### config.mk
export PLATFORM = asap7
export DESIGN_NAME = branch_resolve
export DESIGN_NICKNAME = d
export VERILOG_FILES = /design/src/rtl/branch_resolve.sv
export SDC_FILE = /design/constraint.sdc
export NUM_CORES = 1
export LEC_CHECK = 0
export CAP_MARGIN = 20
export CORE_MARGIN = 2
export CORE_UTILIZATION = 25
export CORNER = BC
export DETAILED_ROUTE_END_ITERATION = 8
export DONT_BUFFER_PORTS = 1
export SETUP_SLACK_MARGIN = 50.0
export SKIP_CTS_REPAIR_TIMING = 1
export SLEW_MARGIN = 20
export SYNTH_ARGS = -nofsm -noshare
export SYNTH_HDL_FRONTEND = slang
export SYNTH_SLANG_ARGS = --single-unit
### constraint.sdc
# times in ps, capacitances in fF
create_clock -name clk -period 520 [get_ports clk]
set_clock_uncertainty 10 [all_clocks]
set_input_delay 26 -clock clk [delete_from_list [all_inputs] [get_ports clk]]
set_output_delay 26 -clock clk [all_outputs]
set_load 10 [all_outputs]
### src/rtl/branch_resolve.sv
// Branch resolution at the EX/MEM boundary: decides taken/not-taken, computes the target,
// owns the NZVC flag register and sequences the post-redirect pipeline flush.
module branch_resolve #(
  parameter int unsigned FLUSH_CYCLES = 2,
  parameter int unsigned CNT_W        = 32
) (
  input  logic             clk,
  input  logic             reset,
  input  logic             valid_in,
  input  logic [63:0]      pc_in,
  input  logic [25:0]      BR_addr,
  input  logic [18:0]      COND_BR_addr,
  input  logic             UnCondBr,
  input  logic             cbz,
  input  logic             cond,
  input  logic             update,
  input  logic             negative,
  input  logic             zero,
  input  logic             overflow,
  input  logic             carry,
  output logic [63:0]      new_pc2,
  output logic             BrTaken,
  output logic             flush,
  output logic [3:0]       flags_q,
  output logic [CNT_W-1:0] taken_cnt
);

  localparam int unsigned FlushCntW = 3;
  localparam logic [FlushCntW-1:0] FlushLoad =
      FlushCntW'(FLUSH_CYCLES > 1 ? FLUSH_CYCLES - 2 : 0);

  typedef enum logic [1:0] {StIdle, StRedirect, StFlush} state_e;

  state_e               state_q, state_d;
  logic [FlushCntW-1:0] cnt_q, cnt_d;
  logic [63:0]          new_pc2_q, new_pc2_d;
  logic [3:0]           flags_d;
  logic [CNT_W-1:0]     taken_cnt_q, taken_cnt_d;

  logic        flag_upd;
  logic        n_eff;
  logic        v_eff;
  logic        taken;
  logic [63:0] offset;
  logic [63:0] target;

  // Flag register with same-cycle bypass into the condition evaluation.
  always_comb begin
    flag_upd = valid_in & update;
    flags_d  = flag_upd ? {negative, zero, overflow, carry} : flags_q;
    n_eff    = flag_upd ? negative : flags_q[3];
    v_eff    = flag_upd ? overflow : flags_q[1];
  end

  // Branch types are resolved in priority order UnCondBr > cbz > cond.
  always_comb begin
    taken = 1'b0;
    if (valid_in && (state_q == StIdle)) begin
      if (UnCondBr) begin
        taken = 1'b1;
      end else if (cbz) begin
        taken = zero;
      end else if (cond) begin
        taken = n_eff ^ v_eff;
      end
    end
  end

  always_comb begin
    if (UnCondBr) begin
      offset = {{36{BR_addr[25]}}, BR_addr, 2'b00};
    end else begin
      offset = {{43{COND_BR_addr[18]}}, COND_BR_addr, 2'b00};
    end
    target = pc_in + offset;
  end

  always_comb begin
    new_pc2_d   = taken ? target : new_pc2_q;
    taken_cnt_d = taken_cnt_q;
    if (taken && (taken_cnt_q != {CNT_W{1'b1}})) begin
      taken_cnt_d = taken_cnt_q + CNT_W'(1);
    end
  end

  always_comb begin
    state_d = state_q;
    cnt_d   = cnt_q;
    unique case (state_q)
      StIdle: begin
        if (taken) begin
          state_d = StRedirect;
        end
      end
      StRedirect: begin
        if (FLUSH_CYCLES <= 1) begin
          state_d = StIdle;
        end else begin
          cnt_d   = FlushLoad;
          state_d = StFlush;
        end
      end
      StFlush: begin
        if (cnt_q == '0) begin
          state_d = StIdle;
        end else begin
          cnt_d = cnt_q - FlushCntW'(1);
        end
      end
      default: begin
        state_d = StIdle;
        cnt_d   = '0;
      end
    endcase
  end

  always_ff @(posedge clk) begin
    if (reset) begin
      state_q     <= StIdle;
      cnt_q       <= '0;
      new_pc2_q   <= '0;
      flags_q     <= '0;
      taken_cnt_q <= '0;
    end else begin
      state_q     <= state_d;
      cnt_q       <= cnt_d;
      new_pc2_q   <= new_pc2_d;
      flags_q     <= flags_d;
      taken_cnt_q <= taken_cnt_d;
    end
  end

  // Outputs decode directly from registered state, so they are glitch-free.
  always_comb begin
    new_pc2   = new_pc2_q;
    BrTaken   = (state_q == StRedirect);
    flush     = (state_q != StIdle);
    taken_cnt = taken_cnt_q;
  end

endmodule

# Word level (Yosys, flattened, before mapping)
# Index checks and enable logic that the tools add are counted.
dict set report classes {
  n_reduce_logical 7
  addsub 3
  muxes 12
  eq_ne 6
  bitwise 3
}
# operator count
set op_table {}
lappend op_table {{$add A64 B64 Y64} 1}
lappend op_table {{$mux W64} 1}
lappend op_table {{$add A32 B1 Y32 const B} 1}
lappend op_table {{$ne A32 B32 Y1 const B} 1}
lappend op_table {{$mux W1} 6}
lappend op_table {{$ne A2 B2 Y1 const B} 3}
lappend op_table {{$pmux W2 S3} 1}
lappend op_table {{$pmux W3 S2} 1}
lappend op_table {{$mux W2} 2}
lappend op_table {{$reduce_and A2 Y1} 2}
lappend op_table {{$logic_not A3 Y1} 1}
lappend op_table {{$mux W3} 1}
lappend op_table {{$sub A3 B1 Y3 const B} 1}
lappend op_table {{$eq A2 B1 Y1 const B} 1}
lappend op_table {{$eq A2 B2 Y1 const B} 1}
lappend op_table {{$logic_and A1 B1 Y1} 2}
lappend op_table {{$logic_not A2 Y1} 1}
lappend op_table {{$reduce_bool A2 Y1} 1}
lappend op_table {{$and A1 B1 Y1} 1}
lappend op_table {{$not A1 Y1} 1}
lappend op_table {{$xor A1 B1 Y1} 1}
dict set report totals {
  inputBits 120
  elab_cells 36
  output_inout_bits 102
  regBits 105
}

# Logic depth before layout (Yosys ltp)
# Gate-level depths: netlist of the first run.
dict set report logic_depth {
  depth_word 9
  depth_mapped 14
}

# Worst setup path before layout of the first run
# Ideal clock, no wire load.
dict set report synth_path {
  path_kind {input-to-reg}
  start {input UnCondBr}
  end {register new_pc2_q[60] (netlist: new_pc2[60])}
  path_slack_ps 161.5
  setup_time_ps 15.3
  arrival_ps 333.2
  cell_stages 14
  t_required_ps 494.7
  path_cell_list {BUFx3 AND2x2 AO21x1 NAND2x1 FAx1 OA211x2 OR4x1 OA211x2 AO21x2 AOI221x1 OA211x2 OA21x2 OA211x2 AO221x1}
}
dict set report synth_via {
  elab_chain_len 2
  word_cells_on_any_way 4
  classes_between {add/sub: 1; mux: 3}
}
# element line_no
set synth_rtl {}
lappend synth_rtl {{start: declaration} 13} ;# input logic UnCondBr,
lappend synth_rtl {{$mux W64 or $mux W1 (tied branches)} {70, 59}}
lappend synth_rtl {{$add A64 B64 Y64 or $mux W1 (tied branches)} {75, 58}}
lappend synth_rtl {{end signal: assignment} 127} ;# new_pc2_q <= new_pc2_d;
lappend synth_rtl {{end: declaration} 36} ;# logic [63:0] new_pc2_q, new_pc2_d;
# Several ways; a longest one is shown, not always the timed one.
# A chain may end at the register's enable or synchronous reset.

# Final worst setup path of the first run
dict set report layout_path {
  start {register flags_q[3]}
  end {register taken_cnt_q[30] (netlist: taken_cnt[30])}
}
dict set report layout_via {
  elab_chain_len 7
}
# element line_no
set layout_rtl {}
lappend layout_rtl {{start: declaration} 24} ;# output logic [3:0] flags_q,
lappend layout_rtl {{start signal: assignment} 128} ;# flags_q <= flags_d;
lappend layout_rtl {{$mux W1} 51} ;# n_eff = flag_upd ? negative : flags_q[3];
lappend layout_rtl {{$xor A1 B1 Y1} 64} ;# taken = n_eff ^ v_eff;
lappend layout_rtl {{$mux W1} 63} ;# end else if (cond) begin
lappend layout_rtl {{$mux W1} 61} ;# end else if (cbz) begin
lappend layout_rtl {{$mux W1} 59} ;# if (UnCondBr) begin
lappend layout_rtl {{$mux W1} 58} ;# if (valid_in && (state_q == StIdle)) begin
lappend layout_rtl {{$logic_and A1 B1 Y1} 81} ;# if (taken && (taken_cnt_q != {CNT_W{1'b1}})) begin
lappend layout_rtl {{end signal: assignment} 129} ;# taken_cnt_q <= taken_cnt_d;
lappend layout_rtl {{end: declaration} 38} ;# logic [CNT_W-1:0] taken_cnt_q, taken_cnt_d;
# No other way between the ends.

==> run metrics, run 1 <==
outcome=complete, no violations; pin count of the biggest net entering global routing=50; Final Critical Period=approximately 370 ps; dpl hpwl=approximately 3800 um; final worst slack=151 ps; Core Region=just under 600 um^2; CTS tree=built; final core occ=0.260; asr flop ratio synth=0; Num CTS Buffers=9; reg2reg start=flags_q[3]; Pleak=101 nW; Routed Antenna Nets=0; ys flop type=DFFHQNx1; Setup-failing EPs final=0; Starting Density=0.252; htree depth=3; Clock Tree Root=BUFx8; P per Cell Area=6920 mW/mm^2; setup repair after global routing missed its margin=false; VDD IR max=1.69 mV; die height=between 20 and 30 um; Yosys warning total=1; fillers=2673; Slew Viols, Final=0; FF-to-FF setup slack=151 ps; Worst Reg-to-Reg Cells=11; CP Launch Type=register; Final Hold Vio Count=0; setup total negative slack=0 ps; number of synthesized register bits=105; mean routed wirelength per cell=3.17 um; Bufs on Longest Clock Path=2; syn avg cell area=0.112 um^2; crit path to=taken_cnt[30]; DRT iter0 DRCs=between 200 and 300; Seq/Total Area, Yosys=0.205; aggregate global routing overflow=0; number of port buffers=0; P&R area growth vs syn=3.15%; min-delay src=pc_in[3]; Synth Cell Area=between 100 and 150 um^2; pre-CTS setup slack=139 ps; critical path data arrival time=just under 400 ps; placed cell count=1440; reg2reg end=taken_cnt[30]; Non-Filler Instances=approximately 1500; most frequent cells in the layout=INVx1 (175), AO21x1 (145), AND2x2 (121); final worst-path cycle share=0.709; routability cong.=0.580; CP Max Fanout=23; Syn Nets=1458; total power=1.07 mW; share of cells above drive strength 1=0.353; overall die width=28.5 um; most common cell after layout, fill and taps aside=INVx1; critical path class=reg2reg; Logic pwr share=0.421; Clock Sinks=105; number of I/O pins=222; relative slew slack=0.512; vias in the first global route=10700; DR vias=around 12000; Crit. Startpoint=flags_q[3]; Nets=between 1000 and 1500; cells after synthesis=1337; Worst-path clk slew=around 15 ps; routed wire length=4680 um; Pint=689 uW; synth unique cells=44; net load switching power=approximately 380 uW; Switching Share=0.354; Fmax=2.71 GHz; routed vias/inst=about 8; cell row count=90; detailed-route DRC error count=0; global-route wire length before repair=6540 um; Worst Max-Slew Pin Slew=156 ps; min-delay worst type=in2reg; Die ar.=810 um^2; Ant. Diodes=0; clock power share=0.256; Pre-antenna DRT Iters=4; CP Data Required Time=543 ps; total track usage=0.0659; maxcap violations=0; sequential power share=0.323; Worst setup EP type=register; Worst-Skew Late Latency=44 ps
==> power groups by stage <==
stage / Sequential [mW] / Clock (mW) / Combinational [mW]
after global routing: 0.346 / 0.285 / 0.466
after detailed placement: 0.356 / 0 / 0.443
after CTS: 0.346 / 0.277 / 0.444
final: 0.345 / 0.273 / 0.449
after global placement: 0.356 / 0 / 0.442
after floorplan: 0.355 / 0 / 0.424
==> sequential cells by signal, summed over array words and instances, names as in the netlist <==
signal,cells
cnt_q,3
flags_q,4
new_pc2,64
state_q,2
taken_cnt,32
==> layout make-up <==
cell class / count / area [um^2] / area share
clock inverter: 3 / 0.569 / 0.00368
inverter: 177 / 7.79 / 0.0504
timing repair buffer: 31 / 2.38 / 0.0154
tap: 180 / 5.25 / 0.0340
sequential: 105 / 30.6 / 0.198
multi-input combinational: 970 / 105 / 0.680
clock buffer: 13 / 2.80 / 0.0181
==> synthesized netlist by cell type (7+ instances only) <==
master    number  area, um^2
AND3x1        66        5.77
OAI21x1       18        2.10
XNOR2x2       94        15.1
AND4x1        18        1.84
INVx1        176        7.70
OR3x1         68        5.95
OA21x2        55        5.61
AOI21x1       18        2.10
AO21x1       145        12.7
NAND3x1        7        1.12
AO221x1       17        2.48
AO32x1        27        3.15
AND2x2       121        10.6
DFFHQNx1     105        30.6
OR2x2         26        2.27
NAND2x1       56        4.90
AND5x1        11        1.28
OA211x2       55        6.42
OR5x1         12        1.40
NOR2x1        37        3.24
XOR2x2        26        4.17
OR4x1         32        3.27
MAJx2         14        1.84
BUFx2         82        5.98
==> how the worst min path moves through the flow <==
stage | cells past startpoint | end
2_1_floorplan | 1 | new_pc2[49]
3_3_place_gp | 1 | taken_cnt[31]
3_5_place_dp | 1 | taken_cnt[31]
4_1_cts | 1 | taken_cnt[31]
5_1_grt | 3 | flags_q[0]
6_report | 3 | new_pc2[3]
==> kinds of logic after synthesis <==
group | share of synthesized area
and+or+nand+nor | 0.285
adders and majority gates | 0.0136
buffers and inverters | 0.0940
xor gates and xnor gates | 0.131
AOI/OAI and AO/OA | 0.272
DFF | 0.205
==> worst max-delay path: stages (launching register included) <==
cell and delay (ps):
DFFHQNx1 47, XNOR2x2 30, NAND2x1 9, AO31x2 41, AND4x1 49, NAND3x1 18
OR3x1 34, OR3x1 30, OR3x1 32, OR3x1 24, XNOR2x2 19, NOR2x1 7
==> per-stage QoR <==
stage	area, um^2	hold WS [ps]
after floorplan	150	24.4
after global placement	149	15.5
after detailed placement	149	17.4
after CTS	153	-34.4
after global routing	154	1.44
final	154	2.78
==> layer usage <==
metal | part of all wire | wire [um] | global-route usage
M2 | 0.35 | 1620 | 0.127
M3 | 0.45 | 2120 | 0.127
M4 | 0.15 | 692 | 0.0462
M5 | 0.054 | 252 | 0.0233
M6 | 0 | 0 | 0
M7 | 0 | 0 | 0
(Power assumes the default switching activity.)
==> run 2, diff against run 1 <==
==> constraint.sdc (replaced) <==
# times in ps, capacitances in fF
create_clock -name clk -period 376 [get_ports clk]
set_clock_uncertainty 10 [all_clocks]
set_input_delay 18.8 -clock clk [delete_from_list [all_inputs] [get_ports clk]]
set_output_delay 18.8 -clock clk [all_outputs]
set_load 10 [all_outputs]
==> run metrics, run 2 (synthesis results as in run 1) <==
P&R area growth vs syn=7.79%; htree depth=3 (unchanged); CP Launch Type=register; fillers=2653 (-0.75%); Routed Antenna Nets=0 (unchanged); overall die width=28.5 um (unchanged); Clock Sinks=105 (unchanged); vias in the first global route=10600 (-0.39%); register area=30.6 um^2 (about the same); detailed-route DRC error count=0 (unchanged); Num CTS Buffers=9 (unchanged); net load switching power=546 uW (+44%); global-route wire length before repair=6620 um (+1.1%); reg2reg start=taken_cnt[1]; Final Critical Period=315 ps (-53.6 ps); dpl hpwl=3910 um (+2.4%); VDD IR max=2.79 mV (+65%); critical path class=reg2reg; routability cong.=0.580 (about the same); sequential power share=0.328 (+0.005); relative slew slack=0.553 (+0.0411); setup repair after global routing missed its margin=false; reg2reg end=taken_cnt[30]; Fmax=3.17 GHz (+17%); Worst-path clk slew=18 ps (+2 ps); most frequent cells in the layout=INVx1 (175), AO21x1 (144), AND2x2 (120); Pint=906 uW (+31%); pre-CTS setup slack=31.3 ps (-108 ps); Setup-failing EPs final=0 (unchanged); min-delay worst type=in2reg; FF-to-FF setup slack=61 ps (-90 ps); Non-Filler Instances=1563 (+5.7%); routed vias/inst=7.94 (-1.9%); cell row count=90 (unchanged); CP Max Fanout=5 (-78%); most common cell after layout, fill and taps aside=INVx1; aggregate global routing overflow=0 (unchanged); mean routed wirelength per cell=3.08 um (-2.6%); final core occ=0.272 (+0.0117); Nets=1499 (+5.9%); setup total negative slack=0 ps (unchanged); total track usage=0.0669 (+0.00103); P per Cell Area=9000 mW/mm^2 (+30%); placed cell count=1449 (+0.63%); number of port buffers=0 (unchanged); die height=28.5 um (unchanged); outcome=complete, no violations; max FFs per register=64 (unchanged); pin count of the biggest net entering global routing=55 (+10%); DRT iter0 DRCs=231 (-11%); Final Hold Vio Count=0 (unchanged); Slew Viols, Final=0 (unchanged); maxcap violations=0 (unchanged); design area=161 um^2 (+4.5%); CP Data Required Time=404 ps (-138 ps); Pre-antenna DRT Iters=4 (unchanged); Ant. Diodes=0 (unchanged); Pleak=107 nW (+6.0%); DR vias=12400 (+3.7%); Hold Path Depth=3 (unchanged); Worst Max-Slew Pin Slew=143 ps (-13.2 ps); crit path to=taken_cnt[30]; Worst setup EP type=register; Logic pwr share=0.446 (+0.025); Worst Reg-to-Reg Cells=11 (unchanged); routed wire length=4820 um (+2.9%); share of cells above drive strength 1=0.397 (+0.0436); Die ar.=810 um^2 (unchanged); clock power share=0.226 (-0.030); Bufs on Longest Clock Path=2 (unchanged); Starting Density=0.252 (unchanged); Clock Tree Root=BUFx8; CTS tree=built; Switching Share=0.376 (+0.0217); final worst slack=60.6 ps (-90.4 ps); placed inst area=151 um^2 (+0.89%); Multi-input gate area=105 um^2 (+0.21%); number of I/O pins=222 (unchanged); critical path data arrival time=344 ps (-48 ps); Core Region=593 um^2 (unchanged); Worst-Skew Late Latency=46 ps (+2 ps); Crit. Startpoint=taken_cnt[1]; final worst-path cycle share=0.839 (+0.129)
run 2: final cells by class:
| type | count | area share |
|---|---|---|
| multi-input combinational | 970 | 0.652 |
| sequential | 105 | 0.190 |
| timing repair buffer | 115 | 0.0565 |
| inverter | 177 | 0.0483 |
| tap | 180 | 0.0325 |
| clock buffer | 10 | 0.0112 |
| clock inverter | 6 | 0.00958 |
run 2: layer usage:
metal | routed length (um) | share of wire | track usage | vias up
M1 | - | - | - | 4721
M2 | 1690 | 0.35 | 0.132 | 6703
M3 | 2170 | 0.45 | 0.126 | 815
M4 | 639 | 0.13 | 0.0416 | 172
M5 | 317 | 0.066 | 0.0301 | 0
M6 | 0 | 0 | 0 | 0
M7 | 0 | 0 | 0 | -
run 2: metrics by stage:
step           total power, mW  hold slack [ps]
6_report                  1.45             4.52
5_1_grt                   1.49           -0.297
4_1_cts                   1.43            -44.0
3_5_place_dp              1.11             8.93
3_3_place_gp              1.11             8.30
2_1_floorplan             1.08             19.9
run 2: power groups by stage:
| stage | clock, mW | sequential (mW) | combinational, mW |
|---|---|---|---|
| 2_1_floorplan | 0 | 0.490 | 0.588 |
| 3_3_place_gp | 0 | 0.492 | 0.619 |
| 3_5_place_dp | 0 | 0.492 | 0.621 |
| 4_1_cts | 0.332 | 0.477 | 0.622 |
| 5_1_grt | 0.345 | 0.477 | 0.672 |
| 6_report | 0.328 | 0.477 | 0.648 |
run 2: worst min path at each step:
stage,start,end,slack (ps)
after floorplan,carry,flags_q[0],20
after global placement,reset,taken_cnt[31],8
after detailed placement,reset,taken_cnt[31],9
after CTS,reset,taken_cnt[31],-44
after global routing,reset,new_pc2[60],-0.3
final,pc_in[6],new_pc2[7],5
run 2: critical path, cell delays in order, from the launching register on:
cell and delay [ps]:
DFFHQNx1 46, OR5x1 38, OR5x1 33, OR3x1 25
AND4x1 20, NAND3x1 23, OR3x2 24, OR3x1 20
OR3x2 21, OR3x1 15, XNOR2x2 25, NOR2x1 7
==> run 3, diff against run 2 <==
==> constraint.sdc (replaced) <==
# times in ps, capacitances in fF
create_clock -name clk -period 265 [get_ports clk]
set_clock_uncertainty 10 [all_clocks]
set_input_delay 13.25 -clock clk [delete_from_list [all_inputs] [get_ports clk]]
set_output_delay 13.25 -clock clk [all_outputs]
set_load 10 [all_outputs]
==> run metrics, run 3 (synthesis results as in run 1) <==
outcome=finished with violations; failing checks=hold timing, setup timing; overall die width=28.5 um (unchanged); M4 wire len=681 um (+6.6%); Core Region=593 um^2 (unchanged); Die ar.=810 um^2 (unchanged); fillers=2726 (+2.8%); total power=2.25 mW (+55%); CP Max Fanout=5 (unchanged); most common cell after layout, fill and taps aside=BUFx3; Worst-Skew Late Latency=46 ps (about the same); register area=30.6 um^2 (about the same); final worst slack=-29.0 ps (-89.6 ps); Ant. Diodes=0 (unchanged); number of port buffers=0 (unchanged); Multi-input gate area=107 um^2 (+1.8%); final worst-path cycle share=1.11 (+0.271); maxcap violations=0 (unchanged); Slew Viols, Final=0 (unchanged); routed vias/inst=7.46 (-6.0%); mean routed wirelength per cell=2.81 um (-8.8%); Num CTS Buffers=9 (unchanged); Worst Max-Slew Pin Slew=105 ps (-38.3 ps); max FFs per register=64 (unchanged); Pleak=136 nW (+27%); placed inst area=170 um^2 (+13%); Worst-path clk slew=18 ps (about the same); P per Cell Area=12100 mW/mm^2 (+34%); pre-CTS setup slack=-56.6 ps (-87.8 ps); number of I/O pins=222 (unchanged); VDD IR max=4.03 mV (+44%); setup repair after global routing missed its margin=true; Starting Density=0.252 (unchanged); die height=28.5 um (unchanged); Worst setup EP type=register; Final Hold Vio Count=24 (+24); min-delay worst type=in2reg; DRT iter0 DRCs=245 (+6.1%); dpl hpwl=4030 um (+2.8%); final core occ=0.313 (+0.0414); CTS tree=built; DR vias=13300 (+7.1%); Bufs on Longest Clock Path=2 (unchanged); share of cells above drive strength 1=0.499 (+0.102); Setup-failing EPs final=11 (+11); critical path class=reg2reg; aggregate global routing overflow=0 (unchanged); routability cong.=0.567 (-2.3%); critical path data arrival time=323 ps (-21 ps); routed wire length=5010 um (+3.9%); design area=186 um^2 (+15%); CP Data Required Time=294 ps (-111 ps); M3 WL post-DR=2280 um (+4.9%); Clock Sinks=105 (unchanged); vias in the first global route=11600 (+8.8%); most frequent cells in the layout=BUFx3 (227), INVx1 (174), AO21x1 (128); CP Launch Type=register; Pre-antenna DRT Iters=4 (unchanged); Nets=1717 (+15%); M2 wire length=1730 um (+2.4%); detailed-route DRC error count=0 (unchanged); Final Critical Period=294 ps (-21.4 ps); Clock Tree Root=BUFx8; cell row count=90 (unchanged); htree depth=3 (unchanged); P&R area growth vs syn=24.2%; Fmax=3.40 GHz (+7.3%); Routed Antenna Nets=0 (unchanged); relative slew slack=0.673 (+0.120); global-route wire length before repair=6840 um (+3.3%); hold slack=-46.6 ps (-51.1 ps); pin count of the biggest net entering global routing=44 (-20%); total track usage=0.0686 (+0.00169)
[run 3: changes by cell type in the layout (fill, tap and decap cells not counted), sizes merged]
cell,change
CKINVDC,-4
INV,+3
BUF,+219
[run 3: critical path, stage by stage, from the launching register on]
cell and delay [ps]:
DFFHQNx1 43, XNOR2x2 28, NAND2x1 9, AO31x2 19
AND4x2 30, NAND3x2 11, OR3x2 30, OR3x1 25
OR3x2 30, OR3x1 23, XNOR2x2 20, NOR2x1 7
[run 3: layout make-up]
| cell class | instances | area share |
|---|---|---|
| flip-flops and latches | 105 | 0.165 |
| repair buffers | 333 | 0.174 |
| multi-input cells | 970 | 0.576 |
| inverters | 177 | 0.0426 |
| clock buffers | 11 | 0.0112 |
| well taps | 180 | 0.0282 |
| clock inverters | 5 | 0.00290 |
[run 3: where the power goes]
part	total [mW]	switching [mW]	internal, mW
clock	0.471	0.245	0.225
combinational	1.10	0.534	0.566
sequential	0.676	0.0182	0.658
[run 3: per-stage QoR]
step / TNS, ps / hold slack [ps] / cells
2_1_floorplan: -1383 / 14.3 / 1337
3_3_place_gp: -1862 / 2.74 / 1653
3_5_place_dp: -1945 / 3.10 / 1653
4_1_cts: -177 / -50.5 / 1669
5_1_grt: -215 / -48.3 / 1781
6_report: -114 / -46.6 / 1781
[run 3: per-layer routing]
metal  GRT usage  up-vias  share of wire
M1             -     5154              -
M2         0.134     7150           0.35
M3         0.132      830           0.45
M4        0.0407      156           0.14
M5        0.0304        0          0.063
M6             0        0              0
M7             0        -              0
[run 3: path summary, 6_finish.rpt]
kind | from | endpoint | slack (ps) | depth (start not counted)
hold reg to reg | new_pc2[63] | new_pc2[63] | 26 | 1
setup reg to reg | flags_q[3] | taken_cnt[30] | -29 | 11
setup / recovery | flags_q[3] | taken_cnt[30] | -29 | 11
hold / removal | reset | taken_cnt[31] | -47 | 1
